==> src/rtl/wb_boot_copier.sv <==
// wb_boot_copier: Wishbone initiator that copies a boot image from flash to RAM, then releases the CPU.
// Optional WB_BOOT_COPIER_CHECKSUM_EN adds a checksum_o sum of words read, checked before completion.
module wb_boot_copier #(
    parameter logic [31:0] SRC_ADDRESS  = 32'h2000_0000,
    parameter logic [31:0] DST_ADDRESS  = 32'h1000_0000,
    parameter int          LENGTH_WORDS = 'h4000,
    parameter int          MAX_RETRIES  = 3
`ifdef WB_BOOT_COPIER_CHECKSUM_EN
    ,
    parameter logic [31:0] EXPECTED_CHECKSUM = 32'h0
`endif
) (
    input  logic        clk_i,
    input  logic        rst_i,
    output logic        cyc_o,
    output logic        stb_o,
    output logic [31:0] adr_o,
    output logic [3:0]  sel_o,
    output logic        we_o,
    output logic [31:0] dat_o,
    input  logic [31:0] dat_i,
    input  logic        ack_i,
    input  logic        err_i,
    input  logic        rty_i,
    output logic        cpu_rst_o,
    output logic        done_o,
    output logic        error_o
`ifdef WB_BOOT_COPIER_CHECKSUM_EN
    ,
    output logic [31:0] checksum_o
`endif
);
    localparam int IW = LENGTH_WORDS > 0 ? $clog2(LENGTH_WORDS + 1) : 1;
    localparam int RW = $clog2(MAX_RETRIES + 2);
    localparam logic [IW-1:0] LAST = IW'(LENGTH_WORDS);

    typedef enum logic [2:0] {IDLE, RD, RD_GAP, WR, WR_GAP, DONE, FAIL, CHK} state_t;

`ifdef WB_BOOT_COPIER_CHECKSUM_EN
    localparam state_t FIN = CHK;
`else
    localparam state_t FIN = DONE;
`endif

    state_t        state, state_n;
    logic [IW-1:0] idx, idx_n;
    logic [RW-1:0] rty_cnt, rty_cnt_n, rty_inc;
    logic [31:0]   data_q, data_n;
    logic          gap, gap_n;
    logic          busy;

    always_ff @(posedge clk_i) begin
        if (rst_i) begin
            state   <= IDLE;
            idx     <= '0;
            rty_cnt <= '0;
            data_q  <= '0;
            gap     <= 1'b0;
        end else begin
            state   <= state_n;
            idx     <= idx_n;
            rty_cnt <= rty_cnt_n;
            data_q  <= data_n;
            gap     <= gap_n;
        end
    end

`ifdef WB_BOOT_COPIER_CHECKSUM_EN
    always_ff @(posedge clk_i) begin
        if (rst_i)
            checksum_o <= '0;
        else if (state == RD_GAP)
            checksum_o <= checksum_o + data_q;
    end
`endif

    // gap marks the idle cycle between a retried attempt and its reissue
    always_comb begin
        busy      = (state == RD || state == WR) && !gap;
        state_n   = state;
        idx_n     = idx;
        rty_cnt_n = rty_cnt;
        data_n    = data_q;
        gap_n     = 1'b0;
        rty_inc   = rty_cnt + 1'b1;
        case (state)
            IDLE: state_n = (LENGTH_WORDS == 0) ? FIN : RD;
            RD, WR: begin
                if (busy) begin
                    if (err_i) begin
                        state_n = FAIL;
                    end else if (rty_i) begin
                        rty_cnt_n = rty_inc;
                        gap_n     = 1'b1;
                        state_n   = (rty_inc > RW'(MAX_RETRIES)) ? FAIL : state;
                    end else if (ack_i) begin
                        rty_cnt_n = '0;
                        data_n    = (state == RD) ? dat_i : data_q;
                        state_n   = (state == RD) ? RD_GAP : WR_GAP;
                    end
                end
            end
            RD_GAP: state_n = WR;
            WR_GAP: begin
                idx_n   = idx + 1'b1;
                state_n = (idx_n == LAST) ? FIN : RD;
            end
`ifdef WB_BOOT_COPIER_CHECKSUM_EN
            CHK: state_n = (checksum_o == EXPECTED_CHECKSUM) ? DONE : FAIL;
`endif
            default: ;
        endcase
    end

    assign cyc_o     = busy;
    assign stb_o     = busy;
    assign we_o      = busy && state == WR;
    assign sel_o     = busy ? 4'hF : 4'h0;
    assign adr_o     = busy ? ((state == WR) ? DST_ADDRESS : SRC_ADDRESS) + 32'({idx, 2'b00}) : 32'h0;
    assign dat_o     = data_q;
    assign cpu_rst_o = state != DONE;
    assign done_o    = state == DONE;
    assign error_o   = state == FAIL;
endmodule

==> config.mk <==
export PLATFORM = ihp-sg13g2
export DESIGN_NAME = wb_boot_copier
export DESIGN_NICKNAME = d
export VERILOG_FILES = /design/src/rtl/wb_boot_copier.sv
export SDC_FILE = /design/constraint.sdc
export NUM_CORES = 1
export LEC_CHECK = 0
export ABC_AREA = 0
export BUFFER_PORTS_ARGS = -buffer_cell sg13g2_buf_2
export CORE_MARGIN = 35
export CORE_UTILIZATION = 40
export DETAILED_ROUTE_END_ITERATION = 7
export PLACE_DENSITY = 0.66
export SYNTH_ARGS = -nofsm -noshare
export SYNTH_HDL_FRONTEND = slang
export SYNTH_SLANG_ARGS = --single-unit
==> constraint.sdc <==
create_clock -name clk_i -period 1.5 [get_ports clk_i]
set_clock_uncertainty 0.15 [all_clocks]
set_input_delay 0.075 -clock clk_i [delete_from_list [all_inputs] [get_ports clk_i]]
set_output_delay 0.075 -clock clk_i [all_outputs]
set_load 0.005 [all_outputs]
==> results of run 1 <==
## synth_stat cells
cell type,count
a221oi_1,2
nand3b_1,5
xor2_1,2
nor2b_2,2
and2_2,1
a22oi_1,1
a21o_1,2
nor3_2,1
or4_1,2
mux2_1,2
nor3_1,11
and4_2,2
nand2_1,6
nand2b_1,5
buf_1,36
and3_1,2
dlygate4sd2_1,1
nor2_1,18
tiehi,1
nand4_1,6
o21ai_1,41
a21oi_1,42
nor2b_1,6
and4_1,2
nor4_1,2
nand3_1,37
inv_1,11
buf_2,8
and2_1,13
xnor2_1,5
tielo,1
dfrbpq_1,54
## what timing repair did
item | 4_1_cts | 5_1_grt
cloned | 0 | 0
setup buffers | 0 | 0
endpoints found under the setup margin | 5 | 14
resized for setup | 1 | 3
hold endpoints to repair | 42 | 0
hold buffers | 37 | 0
## sequential cells by signal, summed over array words and instances, names as in the netlist
signal   flops
dat_o       32
gap          1
idx         15
rty_cnt      3
state        3
## layout make-up
cell class / count / share of cell area, %
clock inverters: 2 / 0.151
clock buffers: 9 / 1.81
multi-input cells: 218 / 29.3
repair buffers: 167 / 24.1
tie cells: 69 / 6.96
inverters: 11 / 0.832
flip-flops and latches: 54 / 36.8
## cell families after synthesis
kind of cell	Yosys count
and+or+nand+nor	121
AOI/OAI and AO/OA	88
buffers and inverters	56
DFF	54
xor gates and xnor gates	7
muxes	2
other	2
## worst max path at each step
stage,cells past startpoint,to,slack (ns)
after CTS,5,sel_o[1],0.07
after global placement,4,state[2],0.20
after global routing,7,dat_o[14],0.01
after detailed placement,5,dat_o[27],0.15
after floorplan,4,state[2],0.35
final,7,dat_o[14],0.1
## metal layers
metal   wire length [um]  GRT usage [%]  vias to the layer above  share of wire, %
Metal1                 -              -                     1502                 -
Metal4               229          0.103                        0               1.6
Metal3              5830           8.19                       45                41
Metal5                 0              0                        -                 0
Metal2              8260           15.0                     1256                58
## metrics by stage
step | setup slack, ns | hold WS, ns
final | 0.0995 | 0.158
after global routing | 0.0132 | 0.181
after detailed placement | 0.148 | 0.110
after floorplan | 0.347 | -0.0136
after global placement | 0.197 | 0.106
after CTS | 0.0684 | 0.162
## critical path: stages
cell	delay [ns]
dlygate4sd3_1	0.36
buf_2	0.10
nor2_1	0.12
and4_1	0.30
buf_2	0.17
nand3_1	0.10
a21oi_1	0.12
## power breakdown
part	switching [mW]	internal, mW	total [mW]
Clock	0.324	0.226	0.550
Combinational	0.158	0.144	0.302
Sequential	0.0174	1.97	1.99
Total	0.500	2.34	2.84
==> run metrics, run 1 <==
status=completed; post-placement cell area=approximately 6400 sq um; final std cells w/o fill=530; antenna-violating nets left=0; Syn. warnings=1; vias=2,803; reg2reg path depth=5; CTS H-tree depth=3; clock root buffer=buf_4; clock-pin transition on the worst setup and hold timing paths=~0.060 ns; Mean Syn Cell Area=around 16 sq um; post-synthesis mux area share=less than 1%; Worst slew margin=89.2%; Worst Hold End=dat_o[6]; Die Span X=around 180 um; leakage=~360 nW; CP Capture Type=register; proportion of synthesized chip area in sequential cells=51.2%; Port Buffer Count=between 90 and 100; CP startpoint=err_i; total gr overflow=0; Inst Count DP=482; hold path depth=2; Cells after Synth=330; Worst R2R Setup Slack=approximately 0.11 ns; leading area contributor after synthesis=dfrbpq_1; main combinational cell family by area after synthesis=simple AND/OR/NAND/NOR gates; Worst Path Required=1.45 ns; TNS Setup=0 ns; Max Clock Freq=714 MHz; CP arrival=approximately 1.4 ns; n_taps=0; first-pass GRT wire length=around 21 mm; final period utilization=slightly above 90%; simple logic cell fraction of the synthesized area=between 20% and 30%; Filler cells=roughly 700; critical path fanouts, max=8; commonest cells after routing, fill and taps aside=buf_2 (101), dfrbpq_1 (54), tiehi (54); floorplan row count=29; Worst R2R Start=state[0]; Netlist Area Pre-Place=5170 sq um; clock latency on the worst-skew pair=between 0.2 and 0.25 ns; cell area power density=between 300 and 400 nW/um^2; Least-Margin Pin Slew=roughly 0.27 ns; n_diodes=0; XOR/XNOR Fraction of Synth Area=under 10%; DR iter-0 viols=about 120; Sink Count=54; Pwr Total=between 2 and 3 mW; Die ar.=around 34,000 sq um; number of global-route vias before repair=roughly 3,000; Max-Cap Viols=0; layout cell share with drive strength beyond 1=around 22%; total CTS buffers=9; router iterations before antenna repair=4; I/O pin total=around 110; fraction of the mapped netlist area in compound gates=between 15 and 20%; # DRC=0; largest net degree at the start of global routing=9; Seq cells post-synth=54; Hold Path Class=register to register; CTS tree=built; Initial Util=between 40% and 50%; commonest non-fill, non-tap cell in the layout=buf_2; Final Hold Vio Count=0; initial antenna violation count=0; core area=roughly 12,000 sq um; DP HPWL=around 11 mm; GRT Resource Usage Total=5.64%; register area=2650 sq um; unrepaired setup endpoints after global routing=false; Distinct cells, synth=32; nets=567; drt total wl=about 14 mm; crit path kind=input port to register; hold path startpoint=dat_o[6]; post-route cell area=7200 sq um; maximum vdd drop=between 2 and 3 mV; post-DR vias/cell=around 5.3; area of the multi-input gates=2110 sq um; Worst setup SP type=input port; FF-to-FF End=dat_o[14]; Max clock buf depth=2; RePlAce Congestion=0.559; Final setup viols=0; max-fanout violation count=0; Min Clock Period, post-route=approximately 1.4 ns; dominant cells by area after synthesis=dfrbpq_1 (51%), a21oi_1 (7.4%), o21ai_1 (7.2%), nand3_1 (6.5%), buf_1 (5.1%); post-synth top area share=51.2%; final count of pins violating max slew=0; area grow syn2layout=39.2%; Vert. Die Dim=approximately 180 um; Final Util=58.0%; routed len/inst=roughly 27 um
Power figures use the tool's default switching activity.
==> inputs of run 2 (changes only) <==
Settings changed: CAP_MARGIN from default to 10, CTS_BUF_LIST from default to sg13g2_buf_8 sg13g2_buf_16, RECOVER_POWER from default to 100.
==> run 2 against run 1 <==
Worst setup slack lost 0.032 ns. Combinational power shrank 3%. Via count shrank 0.61%. Routed wire length shrank 0.29%. Critical path depth is the same. Flip-flop and latch count is the same. Power grew 9.0%. Register-to-register slack is essentially flat. Final cell count shrank 0.38%. Utilization shrank 0.32 points.
==> run metrics, run 2 (synthesized netlist as in run 1, its figures left out) <==
Worst slew margin=a little under nine tenths; DP HPWL=11.3 mm; nets=around 570; initial antenna violation count=0; maximum vdd drop=2.90 mV; DR iter-0 viols=148; GRT Resource Usage Total=under 10%; first-pass GRT wire length=~21 mm; slowest stage delay, CP=about 0.36 ns; Least-Margin Pin Slew=between 0.3 and 0.4 ns; post-placement cell area=6440 sq um; Min Clock Period, post-route=about 1.4 ns; # DRC=0; Max Clock Freq=approximately 700 MHz; Die Span X=184 um; layout cell share with drive strength beyond 1=between 10% and 20%; router iterations before antenna repair=4; CP arrival=approximately 1.3 ns; Worst Path Required=~1.4 ns; cell area power density=between 400 and 500 nW/um^2; final count of pins violating max slew=0; Final Hold Vio Count=0; total gr overflow=0; Cell Chain, Critical Path=dlygate4sd3_1 > buf_2 > nor2_1 > and4_2 > buf_2 > nand3_1 > a21oi_1; hold path startpoint=rst_i; post-route setup slack=0.0674 ns; Hold Path Class=input port to register; drt total wl=14.3 mm; commonest non-fill, non-tap cell in the layout=buf_1; CTS tree=built; clock-pin transition on the worst setup and hold timing paths=0.03 ns; leakage=around 360 nW; clock root buffer=buf_8; vias=2,786; TNS Setup=0 ns; Port Buffer Count=95; max-fanout violation count=0; Initial Util=between 40% and 50%; core area=12,400 sq um; Vert. Die Dim=184 um; number of global-route vias before repair=around 3,000; most used cell, CP=buf_2; status=completed; post-DR vias/cell=around 5.3; setup bufs post-CTS=0; I/O pin total=111; CP Buf/Inv Count=3; Max-Cap Viols=0; final period utilization=95.5%; n_taps=0; Worst setup SP type=input port; RePlAce Congestion=0.559; max reg flops=32; clock latency on the worst-skew pair=0.17 ns; Worst R2R Start=state[0]; critical path's top delay family=buffers and inverters; Die ar.=roughly 34,000 sq um; antenna-violating nets left=0; routed len/inst=between 20 and 30 um; total CTS buffers=9; CP startpoint=err_i; floorplan row count=29; area grow syn2layout=38.4%; crit path kind=input port to register; CP Capture Type=register; Filler cells=710; commonest cells after routing, fill and taps aside=buf_1 (70), buf_2 (59), dfrbpq_1 (54), tiehi (54), a21oi_1 (42); critical path fanouts, max=8; largest net degree at the start of global routing=9; unrepaired setup endpoints after global routing=true; Worst Setup Slack post-DPL=0.148 ns; critical path's slowest cell=dlygate4sd3_1; n_diodes=0; hold slack=0.0414 ns; Pwr Total=a little over 3 mW; Sink Count=54; Final setup viols=0; Max clock buf depth=2; post-route cell area=roughly 7200 sq um; CTS H-tree depth=3
-- run 2: cell count changes in the layout (fill, tap and decap cells not counted), sizes merged --
cell	before	now
dlygate4sd3	37	35
-- run 2: final timing paths --
path,endpoint,slack (ns),cells after the start
worst max-delay path,dat_o[14],0.07,7
worst max register to register,gap,0.11,4
worst min register to register,dat_o[6],0.15,2
worst min-delay path,dat_o[7],0.04,3
-- run 2: per-stage QoR --
stage / utilization (%) / std cells
2_1_floorplan: - / 397
3_3_place_gp: 51.9 / 482
3_5_place_dp: 51.9 / 482
4_1_cts: 58.3 / 528
5_1_grt: 57.6 / 528
6_report: 57.6 / 528
-- run 2: timing repair --
item                                   CTS  global route
resized for setup                        0             4
hold buffers                            35             0
endpoints found under the hold margin   34             0
setup endpoints to repair                0            20
-- run 2: layer usage --
layer   GRT usage [%]  vias to the layer above  routed length [um]  share of wire, %
Metal3           8.18                       45                5860                41
Metal4          0.103                        0                 254               1.8
Metal2           14.8                     1239                8160                57
Metal1              -                     1502                   -                 -
Metal5              0                        -                   0                 0
-- run 2: layout make-up --
class	count	area (sq um)	share of cell area [%]
inverter	11	59.9	0.837
tie	69	501	7.00
clock inverter	2	10.9	0.152
multi-input combinational	218	2100	29.3
sequential	54	2650	37.0
timing repair buffer	165	1630	22.8
clock buffer	9	212	2.97
-- run 2: where the power goes --
part	total (mW)	switching, mW	internal, mW
Combinational	0.294	0.158	0.136
Clock	0.804	0.357	0.446
Sequential	2.00	0.0169	1.98
Total	3.10	0.532	2.56
-- run 2: worst reg2reg max path, delay by kind of cell, from the launching register on --
family	cells	stage delay (ns)
DFF	1	0.25
buffers and inverters	2	0.57
and+or+nand+nor	2	0.30
==> inputs of run 3 (changes only) <==
Settings changed: CORE_ASPECT_RATIO from default to 0.5.
==> run 3 against run 2 <==
Utilization rose by 1.6 points. Register-to-register slack lost 0.03 ns. Non-clock buffer count up 2. Worst hold slack worse by 0.0020 ns. Critical path depth fell by 3. First-iteration DRC count increased by 29%. Clock power is essentially flat. Global-route usage shrank 0.16 points. Sequential share of layout area decreased by 0.14 points. Die area up 2.9%. Critical endpoint is now gap.
==> run metrics, run 3 (synthesized netlist as in run 1, its figures left out) <==
Int Power=2.56 mW; commonest cells after routing, fill and taps aside=buf_1 (85), dfrbpq_1 (54), tiehi (54); floorplan row count=20; Hold Path Class=input port to register; n_diodes=0; max-fanout violation count=0; post-DR vias/cell=~5.3; Logic pwr share=approximately a tenth; Sw Share=approximately 17%; FF-to-FF End=gap; Sink Count=54; Worst R2R Start=state[0]; unrepaired setup endpoints after global routing=false; Max clock buf depth=2; hold path startpoint=err_i; part of the power in the clock network=25.9%; clock root buffer=buf_8; Worst Setup Slack post-DPL=around 0.086 ns; nets=approximately 570; clock-pin transition on the worst setup and hold timing paths=roughly 0.03 ns; CP arrival=between 1 and 1.5 ns; total CTS buffers=9; vias=approximately 2,800; GRT Resource Usage Total=around 5.4%; Worst slew margin=87.0%; area grow syn2layout=38.9%; antenna-violating nets left=0; # DRC=0; post-route setup slack=approximately 0.08 ns; leakage=between 300 and 400 nW; setup bufs post-CTS=0; total gr overflow=0; number of global-route vias before repair=slightly below 3,000; DR iter-0 viols=approximately 190; Die Span X=roughly 230 um; Final Hold Vio Count=0; reg2reg path depth=4; DP HPWL=between 10 and 15 mm; critical path fanouts, max=8; Max-Cap Viols=0; Worst setup SP type=register; CTS tree=built; status=completed; cell area power density=430 nW/um^2; Pwr Total=between 3 and 4 mW; Final setup viols=0; Die ar.=~35,000 sq um; drt total wl=between 10 and 15 mm; CP startpoint=state[0]; Net Sw Power=530 uW; router iterations before antenna repair=4; final period utilization=between 90% and 100%; hold slack=between 0.03 and 0.04 ns; TNS Setup=0 ns; crit path kind=register to register; RePlAce Congestion=about 0.54; max reg flops=32; CP Capture Type=register; Initial Util=between 40% and 50%; n_taps=0; largest net degree at the start of global routing=9; Seq pwr share=64.6%; Max Clock Freq=703 MHz; I/O pin total=approximately 110; Least-Margin Pin Slew=roughly 0.33 ns; initial antenna violation count=0; CTS H-tree depth=3; crit path to=gap; commonest non-fill, non-tap cell in the layout=buf_1; first-pass GRT wire length=21.1 mm; Min Clock Period, post-route=1.42 ns; Vert. Die Dim=around 150 um; layout cell share with drive strength beyond 1=11.5%; maximum vdd drop=just over 3 mV; final count of pins violating max slew=0; Worst R2R Setup Slack=0.08 ns; Port Buffer Count=95; routed len/inst=~27 um; Worst Path Required=1.41 ns; core area=between 10,000 and 15,000 sq um; clock latency on the worst-skew pair=~0.18 ns
==> run 3: layout make-up <==
class / count / area [sq um]
clock inverters: 2 / 10.9
flip-flops and latches: 54 / 2650
repair buffers: 167 / 1660
inverters: 11 / 59.9
fillers: 694 / 4940
multi-input cells: 218 / 2100
clock buffers: 9 / 212
tie cells: 69 / 501
==> run 3: worst min-delay path by stage <==
stage | endpoint | cells past startpoint | slack [ns]
2_1_floorplan | gap | 1 | -0.01
3_3_place_gp | gap | 2 | 0.10
3_5_place_dp | gap | 2 | 0.11
4_1_cts | state[2] | 3 | 0.02
5_1_grt | state[2] | 3 | 0.05
6_report | state[2] | 3 | 0.04
==> run 3: what timing repair did <==
item,in CTS,in global routing
setup endpoints to repair,0,17
hold buffers,36,0
hold endpoints to repair,35,0
gates resized for setup,0,2
==> run 3: routing by layer <==
| layer | wire [um] | up-vias | track usage, % |
|---|---|---|---|
| Metal5 | 0 | - | 0 |
| Metal4 | 228 | 0 | 0 |
| Metal3 | 5710 | 38 | 8.05 |
| Metal2 | 8380 | 1286 | 14.5 |
| Metal1 | - | 1505 | - |
==> run 3: critical path, cell delays in order (launching register included) <==
cell,delay (ns)
dfrbpq_1,0.25
nand2b_1,0.19
buf_1,0.17
nor4_1,0.14
dlygate4sd3_1,0.40
==> run 3: power by group through the flow <==
stage	clock network [mW]	logic [mW]	registers [mW]
2_1_floorplan	0	0.138	2.01
3_3_place_gp	0	0.238	2.02
3_5_place_dp	0	0.238	2.02
4_1_cts	0.826	0.297	2.00
5_1_grt	0.866	0.325	2.00
6_report	0.802	0.293	2.00
==> run 3: metrics by stage <==
stage | utilization (%) | cell area (sq um) | cells
global placement | 53.5 | 6480 | 483
detailed placement | 53.5 | 6480 | 483
finish | 59.3 | 7190 | 530
global route | 59.3 | 7190 | 530
CTS | 60.1 | 7290 | 530
floorplan | - | 5660 | 397
